## src/rtl/icache_line_adaptor.sv

```systemverilog
// icache_line_adaptor: fills a 256-bit I-cache line from four 64-bit memory beats and drains a line back out as four beats.
// ICACHE_ADAPTOR_EARLY_RESP_EN: drop DONE and respond combinationally on the last beat.
module icache_line_adaptor #(
    parameter int s_offset = 5,
    parameter int s_line   = 8 * 2**s_offset,
    parameter int s_beat   = 64,
    parameter int n_beat   = s_line / s_beat
) (
    input  logic              clk,
    input  logic              rst,
    input  logic [31:0]       addr_i,
    input  logic              read_i,
    input  logic              write_i,
    input  logic [s_line-1:0] line_i,
    output logic [s_line-1:0] line_o,
    output logic              resp_o,
    output logic [31:0]       mem_addr_o,
    output logic              mem_read_o,
    output logic              mem_write_o,
    output logic [s_beat-1:0] mem_wdata_o,
    input  logic [s_beat-1:0] mem_rdata_i,
    input  logic              mem_resp_i
);
    localparam int cw = $clog2(n_beat);
    typedef enum logic [1:0] {idle, rd, wr, done} state_t;
`ifdef ICACHE_ADAPTOR_EARLY_RESP_EN
    localparam state_t after_last = idle;
`else
    localparam state_t after_last = done;
`endif
    state_t            state, state_nx;
    logic [cw-1:0]     count;
    logic [s_line-1:0] line_buf;
    logic [31:0]       addr_q;
    logic              busy, last;
    assign busy = state == rd || state == wr;
    assign last = busy && mem_resp_i && count == cw'(n_beat - 1);
    always_ff @(posedge clk or negedge rst) begin
        if (!rst) state <= idle;
        else      state <= state_nx;
    end
    always_comb begin
        state_nx = state == idle ? (write_i ? wr : read_i ? rd : idle) :
                   state == done ? idle :
                   last          ? after_last : state;
    end
    always_ff @(posedge clk or negedge rst) begin
        if (!rst) begin
            count    <= '0;
            line_buf <= '0;
            addr_q   <= '0;
        end else if (state == idle) begin
            if (write_i || read_i) begin
                addr_q <= {addr_i[31:s_offset], {s_offset{1'b0}}};
                count  <= '0;
            end
            if (write_i) line_buf <= line_i;
        end else if (busy && mem_resp_i) begin
            count <= count + 1'b1;
            if (state == rd) line_buf[count*s_beat +: s_beat] <= mem_rdata_i;
        end
    end
    assign mem_addr_o = addr_q;
    always_comb begin
        mem_read_o  = state == rd;
        mem_write_o = state == wr;
        mem_wdata_o = state == wr ? line_buf[count*s_beat +: s_beat] : '0;
`ifdef ICACHE_ADAPTOR_EARLY_RESP_EN
        resp_o = last;
        line_o = state == rd && last ? {mem_rdata_i, line_buf[s_line-s_beat-1:0]} : line_buf;
`else
        resp_o = state == done;
        line_o = line_buf;
`endif
    end
endmodule

```

## config.mk

```make
export PLATFORM = ihp-sg13g2
export DESIGN_NAME = icache_line_adaptor
export DESIGN_NICKNAME = d
export VERILOG_FILES = /design/src/rtl/icache_line_adaptor.sv
export SDC_FILE = /design/constraint.sdc
export NUM_CORES = 1
export LEC_CHECK = 0
export BUFFER_PORTS_ARGS = -buffer_cell sg13g2_buf_4
export CORE_AREA = 22 22 238 284
export CTS_CLUSTER_SIZE = 6
export DETAILED_ROUTE_END_ITERATION = 12
export DIE_AREA = 0 0 260 306
export GPL_ROUTABILITY_DRIVEN = 0
export PLACE_DENSITY = 0.95
export SYNTH_ARGS = -nofsm -noshare
export SYNTH_HDL_FRONTEND = slang
export SYNTH_SLANG_ARGS = --single-unit
```

## constraint.sdc

```tcl
create_clock -name clk -period 1.7 [get_ports clk]
set_clock_uncertainty 0.1 [all_clocks]
set_input_delay 0.17 -clock clk [delete_from_list [all_inputs] [get_ports clk]]
set_output_delay 0.17 -clock clk [all_outputs]
set_load 0.01 [all_outputs]
```

## ihp-sg13g2_excerpts/config.mk

```make
# From ihp-sg13g2/config.mk (excerpt)
# The design's config.mk overrides what is set with ?=.
export DONT_USE_CELLS += \
sg13g2_lgcp_1 \
sg13g2_sighold \
sg13g2_slgcp_1 \
sg13g2_dfrbp_2
export IO_PLACER_V ?= Metal2
export IO_PLACER_H ?= Metal3
export MIN_ROUTING_LAYER    ?= Metal2
export MAX_ROUTING_LAYER    ?= Metal5
```

## ihp-sg13g2_excerpts/tech.lef

```lef
# From ihp-sg13g2/lef/sg13g2_tech.lef (excerpt)
LAYER Metal2
  TYPE ROUTING ;
  DIRECTION VERTICAL ;
  PITCH 0.48 ;
  WIDTH 0.20 ;
END Metal2
LAYER Metal3
  TYPE ROUTING ;
  DIRECTION HORIZONTAL ;
  PITCH 0.42 ;
  WIDTH 0.20 ;
END Metal3
LAYER Metal4
  TYPE ROUTING ;
  DIRECTION VERTICAL ;
  PITCH 0.48 ;
  WIDTH 0.20 ;
END Metal4
LAYER Metal5
  TYPE ROUTING ;
  DIRECTION HORIZONTAL ;
  PITCH 0.42 ;
  WIDTH 0.20 ;
END Metal5
# From ihp-sg13g2/lef/sg13g2_stdcell.lef (excerpt)
SITE CoreSite
  CLASS CORE ;
  SIZE 0.48 BY 3.78 ;
END CoreSite
```

## ihp-sg13g2_excerpts/setRC.tcl

```tcl
# From ihp-sg13g2/setRC.tcl (excerpt)
# Resistance in kohm and capacitance in pF, per um of wire. Final timing uses extracted values instead.
set_layer_rc -layer Metal2 -resistance 2.53519E-03 -capacitance 1.69121E-04
set_layer_rc -layer Metal3 -resistance 1.54329E-03 -capacitance 1.82832E-04
set_layer_rc -layer Metal4 -resistance 6.31424E-04 -capacitance 1.66454E-04
set_layer_rc -layer Metal5 -resistance 6.84051E-04 -capacitance 8.57431E-05
set_wire_rc -signal -resistance 2.07259E-03 -capacitance 1.73072E-04
set_wire_rc -clock -resistance 2.48603E-03 -capacitance 1.44812E-04
```

## ihp-sg13g2_excerpts/cells.lib

```liberty
/* An excerpt, not the whole library; the values are those that the flow read. Cells: for some kinds
   of gate, the type with the most total area after synthesis (run 1). It also covers part of the
   worst setup path after synthesis (run 1). Some of that path's arcs have their delay table, in
   full. Of an arc's conditions, only those that set its delay on the path are kept. The other
   tables are samples, cut to their first index points. Other cells, attributes and tables are
   omitted. */
/* ihp-sg13g2/lib/sg13g2_stdcell_typ_1p20V_25C.lib */
library (sg13g2_stdcell_typ_1p20V_25C) {
  delay_model : table_lookup;
  capacitive_load_unit (1,pf);
  leakage_power_unit : "1pW";
  time_unit : "1ns";
  voltage_unit : "1V";
  nom_temperature : 25;
  nom_voltage : 1.2;
  operating_conditions (sg13g2_stdcell_typ_1p20V_25C) {
    process : 1;
    temperature : 25;
    voltage : 1.2;
  }
  lu_table_template (TIMING_DELAY_7x7ds1) {
    variable_1 : input_net_transition;
    variable_2 : total_output_net_capacitance;
  }
  power_lut_template (passive_POWER_7x1ds1) {
    variable_1 : input_transition_time;
  }
  cell (sg13g2_and2_1) {
    area : 9.072;
    pin (X) {
      direction : "output";
      function : "(A*B)";
      timing () {
        related_pin : "B";
        timing_sense : positive_unate;
        timing_type : combinational;
        cell_fall (TIMING_DELAY_7x7ds1) {
          index_1 ("0.0186, 0.0966, 0.174, 0.3294, 0.6408, 1.263, 2.5074");
          index_2 ("0.001, 0.0234, 0.039, 0.0648, 0.108, 0.18, 0.3");
          values ( \
            "0.0614448, 0.117965, 0.153018, 0.210706, 0.306659, 0.466508, 0.732921", \
            "0.0973659, 0.155017, 0.190214, 0.247848, 0.344, 0.503835, 0.770086", \
            "0.120862, 0.179861, 0.215178, 0.272913, 0.36892, 0.528953, 0.795142", \
            "0.154212, 0.216689, 0.252002, 0.309939, 0.406068, 0.566132, 0.832455", \
            "0.199945, 0.269128, 0.304506, 0.362277, 0.458214, 0.618285, 0.88465", \
            "0.256306, 0.336777, 0.373573, 0.431159, 0.526749, 0.68673, 0.952606", \
            "0.325908, 0.424188, 0.463893, 0.524454, 0.62005, 0.77953, 1.04597" \
          );
        }
      }
    }
    pin (A) {
      direction : "input";
      capacitance : 0.00254256;
    }
    pin (B) {
      direction : "input";
      capacitance : 0.00253612;
    }
  }
  cell (sg13g2_buf_4) {
    area : 14.5152;
    pin (X) {
      direction : "output";
      function : "A";
      timing () {
        related_pin : "A";
        timing_sense : positive_unate;
        timing_type : combinational;
        cell_rise (TIMING_DELAY_7x7ds1) {
          index_1 ("0.0186, 0.0966, 0.174, 0.3294, 0.6408, 1.263, 2.5074");
          index_2 ("0.001, 0.0936, 0.156, 0.2592, 0.432, 0.72, 1.2");
          values ( \
            "0.0708627, 0.146472, 0.190494, 0.262318, 0.382614, 0.582578, 0.915767", \
            "0.112562, 0.189354, 0.233147, 0.305124, 0.425221, 0.625319, 0.958699", \
            "0.142069, 0.221334, 0.264958, 0.336668, 0.456993, 0.657009, 0.989728", \
            "0.186016, 0.270647, 0.313167, 0.384914, 0.504516, 0.704125, 1.03711", \
            "0.250398, 0.343617, 0.387176, 0.458528, 0.576566, 0.774763, 1.10751", \
            "0.343592, 0.452729, 0.497676, 0.567669, 0.685707, 0.882699, 1.21466", \
            "0.476174, 0.609273, 0.659483, 0.731131, 0.84833, 1.04444, 1.3752" \
          );
        }
      }
    }
    pin (A) {
      direction : "input";
      capacitance : 0.00370215;
    }
  }
  cell (sg13g2_dfrbpq_1) {
    area : 48.9888;
    cell_leakage_power : 510.516;
    pin (Q) {
      direction : "output";
      function : "IQ";
    }
    pin (CLK) {
      direction : "input";
      capacitance : 0.00276968;
      internal_power () {
        rise_power (passive_POWER_7x1ds1) {
          index_1 ("0.0186, 0.0966");
          values ( \
            "0.0110468, 0.0106605" \
          );
        }
      }
    }
    pin (D) {
      direction : "input";
      capacitance : 0.00141962;
    }
    pin (RESET_B) {
      direction : "input";
      capacitance : 0.00508666;
    }
    ff (IQ,IQN) {
      clear : "RESET_B'";
      clocked_on : "CLK";
      next_state : "D";
    }
  }
  cell (sg13g2_mux2_1) {
    area : 18.144;
    cell_leakage_power : 246.339;
    pin (X) {
      direction : "output";
      function : "(!S*A0)+(S*A1)";
    }
    pin (A0) {
      direction : "input";
      capacitance : 0.00278055;
    }
    pin (A1) {
      direction : "input";
      capacitance : 0.00288461;
    }
    pin (S) {
      direction : "input";
      capacitance : 0.00505031;
    }
  }
  cell (sg13g2_mux4_1) {
    area : 38.1024;
    pin (X) {
      direction : "output";
      function : "(A0*(!S0*!S1))+(A1*(S0*!S1))+(A2*(!S0*S1))+(A3*(S0*S1))";
      timing () {
        related_pin : "S0";
        timing_sense : negative_unate;
        timing_type : combinational;
        when : "(A2 * !A3 * S1)";
        cell_fall (TIMING_DELAY_7x7ds1) {
          index_1 ("0.0186, 0.0966, 0.174, 0.3294, 0.6408, 1.263, 2.5074");
          index_2 ("0.001, 0.0234, 0.039, 0.0648, 0.108, 0.18, 0.3");
          values ( \
            "0.194835, 0.275779, 0.316005, 0.376246, 0.473544, 0.633285, 0.898353", \
            "0.234428, 0.315231, 0.355565, 0.416041, 0.513167, 0.672991, 0.938279", \
            "0.259685, 0.3404, 0.380296, 0.440952, 0.538142, 0.697789, 0.963171", \
            "0.296848, 0.377372, 0.417106, 0.477745, 0.574825, 0.734406, 0.999884", \
            "0.352369, 0.433161, 0.472763, 0.533236, 0.630368, 0.789764, 1.05485", \
            "0.432988, 0.514317, 0.554269, 0.61458, 0.711835, 0.871289, 1.13639", \
            "0.545097, 0.628162, 0.66899, 0.729649, 0.827378, 0.987331, 1.25271" \
          );
        }
      }
    }
    pin (A0) {
      direction : "input";
      capacitance : 0.0027824;
    }
    pin (A1) {
      direction : "input";
      capacitance : 0.00275974;
    }
    pin (A2) {
      direction : "input";
      capacitance : 0.00278105;
    }
    pin (A3) {
      direction : "input";
      capacitance : 0.00284281;
    }
    pin (S0) {
      direction : "input";
      capacitance : 0.00824878;
    }
    pin (S1) {
      direction : "input";
      capacitance : 0.00501805;
    }
  }
  cell (sg13g2_o21ai_1) {
    area : 9.072;
    cell_leakage_power : 126.64;
    pin (Y) {
      direction : "output";
      function : "!((A1+A2)*B1)";
    }
    pin (A1) {
      direction : "input";
      capacitance : 0.00337155;
    }
    pin (A2) {
      direction : "input";
      capacitance : 0.0033406;
    }
    pin (B1) {
      direction : "input";
      capacitance : 0.00320963;
    }
  }
}
```

; ---- Word level (Yosys, flattened, before mapping)
; Cells that the tools add are included.
; Widths: inputs -> output; s select.
[op_classes]
shift = 3
eq_ne = 6
mux = 14
n_reduce_logical = 11
add_sub_neg = 2
[ops]
columns = operator, count
row1 = $mux 256, 4
row2 = $bwmux 256, 1
row3 = $shift 64x34->256 const A, 1
row4 = $shiftx 256x9->64, 1
row5 = $shiftx 64x34->256, 1
row6 = $mux 64, 1
row7 = $neg 8->34, 1
row8 = $mux 2, 7
row9 = $eq 2x2->1 const B, 3
row10 = $reduce_and 2->1, 2
row11 = $reduce_bool 2->1, 2
row12 = $reduce_and 3->1, 1
row13 = $reduce_bool 3->1, 1
row14 = $add 2x1->2 const B, 1
row15 = $eq 2x1->1 const B, 1
row16 = $logic_and 1x1->1, 2
row17 = $logic_not 2->1, 1
row18 = $logic_or 1x1->1, 2
row19 = $ne 2x1->1 const B, 1
row20 = $ne 2x2->1 const B, 1
row21 = $mux 1, 1
[word_totals]
ff_bits = 287
output_inout_bits = 355
inputBits = 357

; ---- Depth between registers and ports, before layout
; Gate-level depths: netlist (run 1).
[logic_depth]
ltp_word = 7
ltp_mapped = 8
depth_no_buf = 4

; ---- Least setup slack after synthesis (run 1)
; Ideal clock, no wire load.
[synth_path]
kind = reg2out
start = register count[1]
end = output mem_wdata_o[14]
t_arrival_ps = 876
n_path_buf = 3
path_stages_with_launch = 6
t_required_ps = 1430
slack_ps = 554
path_cell_list = dfrbpq_1 buf_16 buf_8 buf_4 mux4_1 and2_1
[synth_via]
elab_chain_cells = 2
[synth_lines]
columns = element, line
row1 = start: declaration, 32  ; logic [cw-1:0] count;
row2 = start signal: assignment, 59  ; count <= count + 1'b1;
row3 = $shiftx 256x9->64, 67  ; mem_wdata_o = state == wr ? line_buf[count*s_beat +: s_beat] : '0;
row4 = $mux 64, 67
row5 = end: declaration, 20  ; output logic [s_beat-1:0] mem_wdata_o,
; No other way between the ends.

; ---- Worst setup path in the final report (run 1)
[layout_path]
start = register count[1]
end = output mem_wdata_o[29]
; The elaborated chain is that of the path after synthesis.

; ---- Cells and area after synthesis (run 1), for the excerpt's cell types
[synth_cell_usage]
columns = cell_type, count, area_um2
row1 = dfrbpq_1, 287, 14059.8
row2 = mux2_1, 219, 3973.5
row3 = mux4_1, 64, 2438.6
row4 = o21ai_1, 194, 1760.0
row5 = and2_1, 65, 589.7
row6 = buf_4, 6, 87.1
row7 = types not in the excerpt (22), 614, 7559.9
row8 = all cells, 1449, 30468.5

; ---- Worst setup path after synthesis (run 1), arc by arc
; Ideal clock, no wire load.
[synth_path_start]
kind = reg2out
launch_clock_arrival_ns = 0.0000
[synth_path_arcs]
columns = cell_type, pins, edge_in_out, input_transition_ns, fanout, output_load_pF, cell_delay_ns, out_arrival_ns
row1 = dfrbpq_1, CLK to Q, rise to rise, 0.0000, 1, 0.0173, 0.1948, 0.1948
row2 = buf_16, A to X, rise to rise, 0.0798, 8, 0.0348, 0.0923, 0.2872
row3 = buf_8, A to X, rise to rise, 0.0254, 10, 0.0684, 0.0856, 0.3728
row4 = buf_4, A to X, rise to rise, 0.0472, 10, 0.0983, 0.1655, 0.5383
row5 = mux4_1, S0 to X, rise to fall, 0.1118, 1, 0.0025, 0.2448, 0.7830
row6 = and2_1, B to X, fall to fall, 0.0374, 1, 0.0100, 0.0929, 0.8759
[synth_path_end]
t_arrival_ns = 0.8759
t_required_ns = 1.4300
slack_ns = 0.5541

==> results of run 1 <==
==> per-layer routing <==
metal	GRT usage	up-vias
Metal3	0.253	1661
Metal5	0.000387	-
Metal1	-	7396
Metal2	0.476	8869
Metal4	0.0428	57
==> kinds of logic after synthesis <==
family,count (synthesis)
and+or+nand+nor,349
AOI/OAI and AO/OA,332
DFF,287
muxes,283
buffers and inverters,197
other,1
==> state kept, by name, indices dropped and copies added (netlist names) <==
| name | count |
|---|---|
| mem_addr_o | 27 |
| line_o | 256 |
| count | 2 |
| state | 2 |
==> area by class of cell <==
cell class	count	area, um2
repair buffers	1061	14300
flip-flops and latches	287	14100
multi-input cells	964	12800
fillers	1720	12200
clock buffers	57	2390
inverters	69	376
tie cells	5	36.3
clock inverters	1	5.44
==> repair_timing <==
action,CTS,global route
pin swaps,0,3
setup buffers,1,13
setup endpoints to repair,63,57
endpoints found under the hold margin,55,12
hold buffers,69,14
cloned,0,0
gates resized for setup,28,9
==> final timing paths <==
| kind | endpoint | slack [ps] | depth (start not counted) | start |
|---|---|---|---|---|
| min | line_o[230]$_DFFE_PN0P_ | 20 | 3 | line_i[230] |
| min in group asynchronous | line_o[71]$_DFFE_PN0P_ | 190 | 2 | rst |
| max | mem_wdata_o[29] | -20 | 5 | count[1]$_DFFE_PN0P_ |
| min reg2reg | mem_addr_o[16]$_DFFE_PN0P_ | 230 | 1 | mem_addr_o[16]$_DFFE_PN0P_ |
| max reg2reg | line_o[255]$_DFFE_PN0P_ | 20 | 9 | state[1]$_DFFE_PN0P_ |
| max in group asynchronous | mem_addr_o[24]$_DFFE_PN0P_ | 840 | 3 | rst |
==> power by group through the flow <==
stage / registers (mW) / logic (mW) / clock network (mW)
2_1_floorplan: 15.5 / 10.2 / 0
3_3_place_gp: 15.4 / 16.5 / 0
3_5_place_dp: 15.7 / 17.2 / 0
4_1_cts: 15.7 / 17.8 / 6.65
5_1_grt: 16.1 / 19.4 / 6.99
6_report: 16.0 / 18.6 / 6.82
==> per-stage QoR <==
step	total power, mW	cell area, um2	instances
3_5_place_dp	32.9	40000	2289
6_report	41.4	44000	2444
4_1_cts	40.2	43600	2417
2_1_floorplan	25.7	30500	1453
3_3_place_gp	32.0	40000	2288
5_1_grt	42.5	44000	2444
==> synthesized netlist by cell type <==
cell type	instances
sg13g2_a21oi_1	4
sg13g2_a21oi_2	64
sg13g2_a221oi_1	4
sg13g2_a22oi_1	66
sg13g2_and2_1	65
sg13g2_and2_2	1
sg13g2_buf_1	7
sg13g2_buf_16	34
sg13g2_buf_2	28
sg13g2_buf_4	6
sg13g2_buf_8	53
sg13g2_dfrbpq_1	287
sg13g2_inv_1	69
sg13g2_mux2_1	219
sg13g2_mux4_1	64
sg13g2_nand2_1	195
sg13g2_nand2_2	3
sg13g2_nand2b_1	2
sg13g2_nand3_1	1
sg13g2_nand4_1	1
sg13g2_nor2_1	12
sg13g2_nor2_2	62
sg13g2_nor2b_1	1
sg13g2_nor2b_2	3
sg13g2_nor3_2	1
sg13g2_o21ai_1	194
sg13g2_or2_1	2
sg13g2_tielo	1
==> worst min-delay path: stages <==
cell and delay (ps):
sg13g2_buf_4 60, sg13g2_a22oi_1 110, sg13g2_a21oi_2 70
==> Flow_metrics.wiki, run 1 <==
{| class="wikitable"
! Metric !! Value
|-
| Critical Path Max Stage Delay || 330 ps
|-
| Per-instance average area after synthesis || 21.0 um2
|-
| Dominant cells by area after synthesis || sg13g2_dfrbpq_1 46%, sg13g2_mux2_1 13%, sg13g2_mux4_1 8.0%
|-
| P_sw || 13.6 mW
|-
| Topmost layer with routed signal wires || Metal5
|-
| Synthesized flop and latch total || 287
|-
| Final cycle utilization of the critical path || 1.01
|-
| Power Density || 941 nW/um2
|-
| Max-fanout violation count || 0
|-
| Total Metal3 wirelength after detailed routing || 46600 um
|-
| Sequential Power Share || 0.386
|-
| Layout Nets || 2802
|-
| Ratio of routed vias to standard cells || 7.36
|-
| Buffer cell driving the clock tree root || sg13g2_buf_8
|-
| Critical setup path kind || flip-flop to primary output
|-
| Violated checks || setup timing
|-
| CP max FO || 8
|-
| Crit end category || primary output
|-
| Run status || complete, but fails checks
|-
| Floorplan die height || 306 um
|-
| Max transition margin || 0.875
|-
| Portion of total power attributed to combinational logic || 0.449
|-
| Die ar. || 79600 um2
|-
| Crit path max-delay family || buffers and inverters
|-
| Area of the core || 56200 um2
|-
| Total gr overflow || 0
|-
| Final setup fails || 1
|-
| Final number of hold-violating endpoints || 0
|-
| Relative area change from synthesis to final layout || 44.5%
|-
| Switching part of the total || 0.329
|-
| Commonest cells after routing, fill and taps aside || 720 x sg13g2_buf_4, 283 x sg13g2_dfrbpq_1, 219 x sg13g2_mux2_1
|-
| Critical path's most frequent cell || sg13g2_buf_4
|-
| Cell type with the highest aggregate area in the netlist || sg13g2_dfrbpq_1
|-
| Detailed-placement wirelength estimate || 83100 um
|-
| Clock group share of total power || 0.165
|-
| H-tree Lvls || 3
|-
| Initial Util || 0.542
|-
| Design internal power || 27.8 mW
|-
| Clock slew at reported path FFs || 20 ps
|-
| Cell-by-cell trace of the critical path || buf_8 > buf_4 > mux4_1 > and2_1 > buf_4
|-
| Wire length of the first global-routing pass || 161000 um
|-
| TritonCTS clock tree || built
|-
| Chip width || 260 um
|-
| Antenna Violating Nets Remaining || 0
|-
| Count of different cell masters after synthesis || 28
|-
| Wire length on Metal4 || 15700 um
|-
| Clock sink count || 287
|-
| Sequential share of the synthesized area || 0.461
|-
| Worst-margin pin slew || 313 ps
|-
| Pre-CTS setup slack || 29.5 ps
|-
| Via count of the first global-routing pass || 17100
|-
| Main combinational cell family by area after synthesis || multiplexers
|-
| Area share of xor/xnor cells in the synthesized design || 0
|-
| First drt pass iteration count || 7
|-
| Routed wire per std cell || 48.8 um
|-
| Hold WC Path Type || input pin to flip-flop
|-
| Synth Instances || 1449
|-
| Share of synthesized cell area in and, or, nand and nor gates || 0.0962
|-
| Final core area utilization || 0.783
|-
| Mux cell area share after synthesis || 0.210
|-
| Synthesized-area fraction occupied by ao, oa, aoi and oai cells || 0.115
|-
| Fin worst setup slack || -20.8 ps
|-
| Number of vias in the routed layout || 18000
|-
| Maximum clock path buffer count || 3
|-
| Worst voltage drop across the vdd grid || 11.1 mV
|-
| Top-area cell type share of the netlist area || 0.461
|-
| Number of cell rows || 69
|-
| Cell area after technology mapping || 30500 um2
|-
| Fraction of layout instances using a drive strength above 1 || 0.408
|-
| Final-report max-slew violation count || 0
|-
| Antenna diodes || 0
|-
| Tap cell count || 0
|-
| Most frequent standard cell in the layout excluding fill and tap cells || sg13g2_buf_4
|-
| Top-level I/O count || 712
|-
| Minimum period implied by the final worst setup slack || 1720 ps
|-
| Number of clock buffers inserted by TritonCTS || 57
|-
| Worst-Skew Late Latency || 320 ps
|-
| Unrepaired setup endpoints after global routing || yes
|-
| Crit path DAT || 1450 ps
|-
| Worst Setup Start Kind || flip-flop
|-
| Maximum number of pins on one net before global-route repair || 9
|-
| Buffers on Ports || 701
|-
| Combined buffer and inverter count along the critical path || 3
|-
| Synth warn || 1
|-
| Final wirelength || 119000 um
|-
| Static Leak || 1330 nW
|-
| Fmax || 581 MHz
|-
| Required time reported for the critical path endpoint || 1430 ps
|-
| Overall Global Routing Usage || 0.185
|-
| Max Cap Viol || 0
|-
| Cell with the largest stage delay on the worst path || sg13g2_mux4_1
|-
| Number of antenna violations at the first check in global routing || 0
|-
| Number of remaining DRC errors || 0
|-
| Metal2 wire length || 56600 um
|-
| DRC violation total after the first TritonRoute iteration || 2179
|-
| Sum of negative setup slack || -20.8 ps
|-
| Worst slack on hold paths || 20.7 ps
|}
Power figures use the tool's default switching activity.
==> run 2, diff against run 1 <==
--- a/config.mk
+++ b/config.mk
@@ -5,7 +5,7 @@
 export SDC_FILE = /design/constraint.sdc
 export NUM_CORES = 1
 export LEC_CHECK = 0
-export BUFFER_PORTS_ARGS = -buffer_cell sg13g2_buf_4
+export BUFFER_PORTS_ARGS = -buffer_cell sg13g2_buf_2
 export CORE_AREA = 22 22 238 284
 export CTS_CLUSTER_SIZE = 6
 export DETAILED_ROUTE_END_ITERATION = 12
==> run 2 against run 1 <==
  * The run now ends clean
  * Maximum frequency increased by 4.5%
  * Critical path depth is 2 higher
  * Die area unchanged
  * Register-to-register slack improved by 30 ps
  * Critical path type is now flip-flop to flip-flop
  * Largest power group unchanged
  * Highest routed layer unchanged
==> Flow_metrics.wiki, run 2 (synthesis results as in run 1) <==
{| class="wikitable"
! Metric !! Value
|-
| Floorplan die height || 306 um (unchanged)
|-
| Maximum clock path buffer count || 3 (unchanged)
|-
| Detailed-placement wirelength estimate || 78700 um (was 83100 um)
|-
| Number of antenna violations at the first check in global routing || 0 (unchanged)
|-
| Top-level I/O count || 712 (unchanged)
|-
| Final setup fails || 0 (was 1)
|-
| Crit end category || flip-flop (was primary output)
|-
| Number of cell rows || 69 (unchanged)
|-
| Number of vias in the routed layout || 18300 (was 18000)
|-
| Setup bufs post-CTS || 0 (was 1)
|-
| Placed Area || 36100 um2 (was 40000 um2)
|-
| Worst-margin pin slew || 292 ps (was 313 ps)
|-
| Number of remaining DRC errors || 0 (unchanged)
|-
| Layout Nets || 2819 (was 2802)
|-
| Routed wire per std cell || 46.6 um (was 48.8 um)
|-
| First drt pass iteration count || 4 (was 7)
|-
| Number of cells on the worst hold path || 3 (unchanged)
|-
| Metal2 wire length || 52400 um (was 56600 um)
|-
| Hold WC Path Type || input pin to flip-flop (unchanged)
|-
| Buffers on Ports || 701 (unchanged)
|-
| Minimum period implied by the final worst setup slack || 1650 ps (was 1720 ps)
|-
| Cell with the largest stage delay on the worst path || sg13g2_dlygate4sd3_1 (was sg13g2_mux4_1)
|-
| Wire length on Metal4 || 17500 um (was 15700 um)
|-
| Buffer cell driving the clock tree root || sg13g2_buf_8 (unchanged)
|-
| Ratio of routed vias to standard cells || 7.44 (was 7.36)
|-
| DRC violation total after the first TritonRoute iteration || 1969 (was 2179)
|-
| CP max FO || 8 (unchanged)
|-
| Required time reported for the critical path endpoint || 1800 ps (was 1430 ps)
|-
| Depth of the worst register-to-register path || 7 (was 9)
|-
| GR peak layer || Metal2 (unchanged)
|-
| Final number of hold-violating endpoints || 0 (unchanged)
|-
| Static Leak || 1450 nW (was 1330 nW)
|-
| Clock slew at reported path FFs || 20 ps (about the same)
|-
| Critical path's most frequent cell || sg13g2_buf_1 (was sg13g2_buf_4)
|-
| Total gr overflow || 0 (unchanged)
|-
| Cell-by-cell trace of the critical path || nor2_2 > buf_8 > buf_1 > buf_1 > a22oi_1 > dlygate4sd3_1 > a21oi_2 (was buf_8 > buf_4 > mux4_1 > and2_1 > buf_4)
|-
| Power Density || 966 nW/um2 (was 941 nW/um2)
|-
| Antenna Violating Nets Remaining || 0 (unchanged)
|-
| Final wirelength || 115000 um (was 119000 um)
|-
| Most frequent standard cell in the layout excluding fill and tap cells || sg13g2_buf_2 (was sg13g2_buf_4)
|-
| Via count of the first global-routing pass || 17200 (was 17100)
|-
| Worst-Skew Late Latency || 320 ps (about the same)
|-
| Fmax || 608 MHz (was 581 MHz)
|-
| Summed area of non-filler cells in the final layout || 40500 um2 (was 44000 um2)
|-
| Max-fanout violation count || 0 (unchanged)
|-
| TritonCTS clock tree || built (unchanged)
|-
| Metal2 Track Usage GR || 0.434 (was 0.476)
|-
| Final cycle utilization of the critical path || 0.968 (was 1.01)
|-
| Tap cell count || 0 (unchanged)
|-
| Number of flip-flops in the largest register || 256 (unchanged)
|-
| Number of clock buffers inserted by TritonCTS || 57 (unchanged)
|-
| Fraction of layout instances using a drive strength above 1 || 0.407 (was 0.408)
|-
| Final-report max-slew violation count || 0 (unchanged)
|-
| H-tree Lvls || 3 (unchanged)
|-
| Antenna diodes || 0 (unchanged)
|-
| Unrepaired setup endpoints after global routing || yes (unchanged)
|-
| Crit path DAT || 1740 ps (was 1450 ps)
|-
| Area of the core || 56200 um2 (unchanged)
|-
| Run status || finished, final reports clean (was complete, but fails checks)
|-
| Maximum number of pins on one net before global-route repair || 9 (unchanged)
|-
| Die ar. || 79600 um2 (unchanged)
|-
| Final core area utilization || 0.721 (was 0.783)
|-
| Global-route track usage on Metal3 || 0.243 (was 0.253)
|-
| Worst voltage drop across the vdd grid || 18.8 mV (was 11.1 mV)
|-
| Wire length of the first global-routing pass || 155000 um (was 161000 um)
|-
| Total Metal3 wirelength after detailed routing || 44400 um (was 46600 um)
|-
| Global-route track usage on Metal4 || 0.0548 (was 0.0428)
|-
| Critical setup path kind || flip-flop to flip-flop (was flip-flop to primary output)
|-
| Relative area change from synthesis to final layout || 33.0% (was 44.5%)
|-
| Max transition margin || 0.883 (was 0.875)
|-
| Commonest cells after routing, fill and taps aside || 758 x sg13g2_buf_2, 283 x sg13g2_dfrbpq_1, 219 x sg13g2_mux2_1 (was 720 x sg13g2_buf_4, 283 x sg13g2_dfrbpq_1, 219 x sg13g2_mux2_1)
|-
| Initial Util || 0.542 (unchanged)
|-
| Max Cap Viol || 0 (unchanged)
|-
| Clock sink count || 287 (unchanged)
|-
| Overall Global Routing Usage || 0.176 (was 0.185)
|-
| Critical Path Max Stage Delay || 420 ps (was 330 ps)
|-
| Worst Setup Start Kind || flip-flop (unchanged)
|-
| Chip width || 260 um (unchanged)
|}
-- run 2: cell count changes in the layout (fill, tap and decap cells not counted), sizes merged --
cell         delta
dlygate4sd3    +32
buf            -15
-- run 2: worst paths after layout --
path,slack [ps],end,from
worst max-delay path,50,line_o[243]$_DFFE_PN0P_,state[0]$_DFFE_PN0P_
worst min-delay path,20,line_o[207]$_DFFE_PN0P_,line_i[207]
worst max register to register,50,line_o[243]$_DFFE_PN0P_,state[0]$_DFFE_PN0P_
worst min register to register,230,mem_addr_o[24]$_DFFE_PN0P_,mem_addr_o[24]$_DFFE_PN0P_
max in group asynchronous,820,line_o[114]$_DFFE_PN0P_,rst
min in group asynchronous,240,line_o[190]$_DFFE_PN0P_,rst
-- run 2: worst max-delay path: cells and delay by family (launching register included) --
| kind | cells | cell delay, ps |
|---|---|---|
| AOI/OAI and AO/OA | 2 | 180 |
| buffers and inverters | 4 | 890 |
| DFF | 1 | 230 |
| and+or+nand+nor | 1 | 110 |
-- run 2: area by class of cell --
type | instances | area [um2]
Fill cell | 1969 | 15700
Timing Repair Buffer | 1078 | 10800
Clock buffer | 57 | 2390
Inverter | 69 | 376
Sequential cell | 287 | 14100
Multi-Input combinational cell | 964 | 12800
Clock inverter | 1 | 5.44
Tie cell | 5 | 36.3
-- run 2: metrics by stage --
step                TNS, ps  setup WS [ps]  total power, mW  cells  hold slack, ps
floorplan                 0            554             25.7   1453             167
global placement          0            197             29.9   2288             205
detailed placement        0            106             30.7   2288             210
CTS                   -9.29          -9.29             38.0   2438           0.250
global route          -89.3          -18.6             40.3   2461          0.0972
finish                    0           54.1             39.2   2461            21.8
-- run 2: repair_timing --
item / in CTS / in global routing
endpoints found under the hold margin: 66 / 16
pin swaps: 0 / 0
hold buffers: 92 / 23
setup endpoints to repair: 60 / 70
resized for setup: 24 / 14
-- run 2: metal layers --
layer   part of all wire  up-vias
Metal1                 -     7426
Metal2              0.46     8799
Metal3              0.39     1989
Metal4              0.15       85
Metal5            0.0035        -
-- run 2: power by group --
group	switching, mW	internal (mW)
logic	8.56	7.97
registers	2.25	13.6
clock network	2.28	4.47
total	13.1	26.1
==> run 3, diff against run 2 <==
--- a/config.mk
+++ b/config.mk
@@ -6,12 +6,13 @@
 export NUM_CORES = 1
 export LEC_CHECK = 0
 export BUFFER_PORTS_ARGS = -buffer_cell sg13g2_buf_2
-export CORE_AREA = 22 22 238 284
+export CORE_AREA = 18 18 234 280
 export CTS_CLUSTER_SIZE = 6
 export DETAILED_ROUTE_END_ITERATION = 12
-export DIE_AREA = 0 0 260 306
+export DIE_AREA = 0 0 252 298
 export GPL_ROUTABILITY_DRIVEN = 0
 export PLACE_DENSITY = 0.95
+export RECOVER_POWER = 25
 export SYNTH_ARGS = -nofsm -noshare
 export SYNTH_HDL_FRONTEND = slang
 export SYNTH_SLANG_ARGS = --single-unit
==> run 3 against run 2 <==
  * The run now ends with setup timing unresolved
  * Power decreased by 0.52%
  * Register-to-register slack barely moved
  * Global-route usage grew 0.37 points
  * First-iteration DRC count increased by 11%
  * Sequential power about the same
  * Combinational power about the same
  * Non-clock buffer count grew 8
  * Worst setup slack got worse by 54 ps
  * Routed wire length fell by 4.3%
  * Clock power barely moved
  * Critical path depth decreased by 2
  * Largest cell class unchanged
  * Highest routed layer unchanged
==> Flow_metrics.wiki, run 3 (synthesis results as in run 1) <==
{| class="wikitable"
! Metric !! Value
|-
| Ratio of routed vias to standard cells || 7.27 (was 7.44)
|-
| Chip width || 252 um (was 260 um)
|-
| Antenna Violating Nets Remaining || 0 (unchanged)
|-
| TritonCTS clock tree || built (unchanged)
|-
| Fraction of layout instances using a drive strength above 1 || 0.399 (was 0.407)
|-
| Hold WC Path Type || input pin to flip-flop (unchanged)
|-
| Critical Path Max Stage Delay || 330 ps (was 420 ps)
|-
| Number of fillers in the final layout || 2045 (was 1969)
|-
| Buffers on Ports || 701 (unchanged)
|-
| Floorplan die height || 298 um (was 306 um)
|-
| Initial Util || 0.542 (unchanged)
|-
| Wire length of the first global-routing pass || 151000 um (was 155000 um)
|-
| Metal2 wire length || 50300 um (was 52400 um)
|-
| Crit end category || primary output (was flip-flop)
|-
| Violated checks || setup timing
|-
| Fin worst setup slack || -0.136 ps (was 54.1 ps)
|-
| Total gr overflow || 0 (unchanged)
|-
| Worst-Skew Late Latency || 320 ps (about the same)
|-
| Combined buffer and inverter count along the critical path || 3 (was 4)
|-
| Max-fanout violation count || 0 (unchanged)
|-
| Crit path DAT || 1430 ps (was 1740 ps)
|-
| Max Cap Viol || 0 (unchanged)
|-
| Power Density || 967 nW/um2 (was 966 nW/um2)
|-
| Top-level I/O count || 712 (unchanged)
|-
| Clock sink count || 287 (unchanged)
|-
| Tap cell count || 0 (unchanged)
|-
| Final cycle utilization of the critical path || 1.00 (was 0.968)
|-
| Minimum period implied by the final worst setup slack || 1700 ps (was 1650 ps)
|-
| Number of remaining DRC errors || 0 (unchanged)
|-
| Buffer cell driving the clock tree root || sg13g2_buf_8 (unchanged)
|-
| Number of non-filler instances in the completed layout || 2469 (was 2461)
|-
| Overall power after layout || 39.0 mW (was 39.2 mW)
|-
| Cell with the largest stage delay on the worst path || sg13g2_mux4_1 (was sg13g2_dlygate4sd3_1)
|-
| Static Leak || 1440 nW (was 1450 nW)
|-
| Required time reported for the critical path endpoint || 1430 ps (was 1800 ps)
|-
| Run status || complete, but fails checks (was finished, final reports clean)
|-
| Worst voltage drop across the vdd grid || 30.4 mV (was 18.8 mV)
|-
| Area of the core || 56200 um2 (unchanged)
|-
| DRC violation total after the first TritonRoute iteration || 2184 (was 1969)
|-
| Number of flip-flops in the largest register || 256 (unchanged)
|-
| Number of antenna violations at the first check in global routing || 0 (unchanged)
|-
| Relative area change from synthesis to final layout || 32.2% (was 33.0%)
|-
| Fmax || 588 MHz (was 608 MHz)
|-
| Maximum number of pins on one net before global-route repair || 9 (unchanged)
|-
| Total Metal3 wirelength after detailed routing || 43500 um (was 44400 um)
|-
| Antenna diodes || 0 (unchanged)
|-
| Critical setup path kind || flip-flop to primary output (was flip-flop to flip-flop)
|-
| Final-report max-slew violation count || 0 (unchanged)
|-
| Layout Nets || 2827 (was 2819)
|-
| Multi-input gate area || 12800 um2 (about the same)
|-
| Dpl cells || 2301 (was 2288)
|-
| Number of cell rows || 69 (unchanged)
|-
| Most frequent standard cell in the layout excluding fill and tap cells || sg13g2_buf_2 (unchanged)
|-
| Max transition margin || 0.860 (was 0.883)
|-
| Maximum clock path buffer count || 3 (unchanged)
|-
| Critical path's most frequent cell || sg13g2_buf_2 (was sg13g2_buf_1)
|-
| Worst-margin pin slew || 352 ps (was 292 ps)
|-
| Area occupied by registers || 14100 um2 (unchanged)
|-
| Overall Global Routing Usage || 0.180 (was 0.176)
|-
| Routed wire per std cell || 44.5 um (was 46.6 um)
|-
| Number of vias in the routed layout || 17900 (was 18300)
|-
| H-tree Lvls || 3 (unchanged)
|-
| Detailed-placement wirelength estimate || 75200 um (was 78700 um)
|-
| Die ar. || 75100 um2 (was 79600 um2)
|-
| Commonest cells after routing, fill and taps aside || 753 x sg13g2_buf_2, 283 x sg13g2_dfrbpq_1, 219 x sg13g2_mux2_1 (was 758 x sg13g2_buf_2, 283 x sg13g2_dfrbpq_1, 219 x sg13g2_mux2_1)
|-
| Via count of the first global-routing pass || 16900 (was 17200)
|-
| Cell-by-cell trace of the critical path || buf_8 > buf_2 > mux4_1 > and2_1 > buf_2 (was nor2_2 > buf_8 > buf_1 > buf_1 > a22oi_1 > dlygate4sd3_1 > a21oi_2)
|-
| Final number of hold-violating endpoints || 0 (unchanged)
|-
| Number of clock buffers inserted by TritonCTS || 57 (unchanged)
|-
| Worst slack on hold paths || 20.2 ps (was 21.8 ps)
|-
| Worst Setup Start Kind || flip-flop (unchanged)
|-
| Final setup fails || 1 (was 0)
|-
| Final wirelength || 110000 um (was 115000 um)
|-
| CP max FO || 8 (unchanged)
|-
| Wire length on Metal4 || 15500 um (was 17500 um)
|-
| Clock slew at reported path FFs || 20 ps (about the same)
|-
| Crit path max-delay family || buffers and inverters (unchanged)
|-
| First drt pass iteration count || 5 (was 4)
|}
-- run 3: cell types whose count changed in the layout (fill, tap and decap cells not counted) --
cell and change:
sg13g2_buf_4 -4, sg13g2_buf_8 -8, sg13g2_inv_2 +1, sg13g2_inv_1 -1
sg13g2_buf_1 +41, sg13g2_buf_2 -5, sg13g2_nor2_1 -1, sg13g2_nor2_2 +1
sg13g2_dlygate4sd3_1 -16
-- run 3: area by class of cell --
class / instances / area share
flip-flops and latches: 287 / 0.349
multi-input cells: 964 / 0.319
repair buffers: 1086 / 0.262
clock buffers: 57 / 0.0593
inverters: 69 / 0.00937
tie cells: 5 / 0.000901
clock inverters: 1 / 0.000135
-- run 3: per-layer routing --
metal   GRT usage  up-vias  share of wire
Metal5  0.0000454        -         0.0031
Metal4     0.0467       61           0.14
Metal2      0.448     8639           0.46
Metal3      0.252     1806           0.40
Metal1          -     7443              -
-- run 3: metrics by stage --
| stage | TNS (ps) | util | setup WS [ps] | cell area (um2) |
|---|---|---|---|---|
| final | -0.136 | 0.717 | -0.136 | 40300 |
| after global routing | -26.0 | 0.717 | -13.6 | 40300 |
| after CTS | 0 | 0.711 | 2.34 | 40000 |
| after detailed placement | 0 | 0.642 | 114 | 36100 |
| after global placement | 0 | 0.642 | 170 | 36100 |
| after floorplan | 0 | - | 554 | 30500 |
-- run 3: path summary, 6_finish.rpt --
check / startpoint / to / slack (ps) / depth (start not counted)
setup reg to reg: count[1]$_DFFE_PN0P_ / line_o[224]$_DFFE_PN0P_ / 40 / 8
max in group asynchronous: rst / mem_addr_o[24]$_DFFE_PN0P_ / 410 / 4
setup / recovery: count[1]$_DFFE_PN0P_ / mem_wdata_o[17] / -0.1 / 5
hold reg to reg: mem_addr_o[15]$_DFFE_PN0P_ / mem_addr_o[15]$_DFFE_PN0P_ / 220 / 1
min in group asynchronous: rst / line_o[163]$_DFFE_PN0P_ / 410 / 2
hold / removal: line_i[249] / line_o[249]$_DFFE_PN0P_ / 20 / 3
-- run 3: report_power, final --
part           internal [mW]  switching (mW)
clock network           4.47            2.29
registers               13.6            2.21
logic                   7.86            8.49
-- run 3: worst min-delay path, stage by stage --
cell and delay (ps):
sg13g2_buf_2 50, sg13g2_a22oi_1 80, sg13g2_a21oi_2 70
-- run 3: timing repair --
action                                  CTS  global route
setup buffers                             0            11
pin swaps                                 0             2
endpoints found under the setup margin   65            70
resized for setup                        21            17
endpoints found under the hold margin    61             8
hold buffers                             87            12
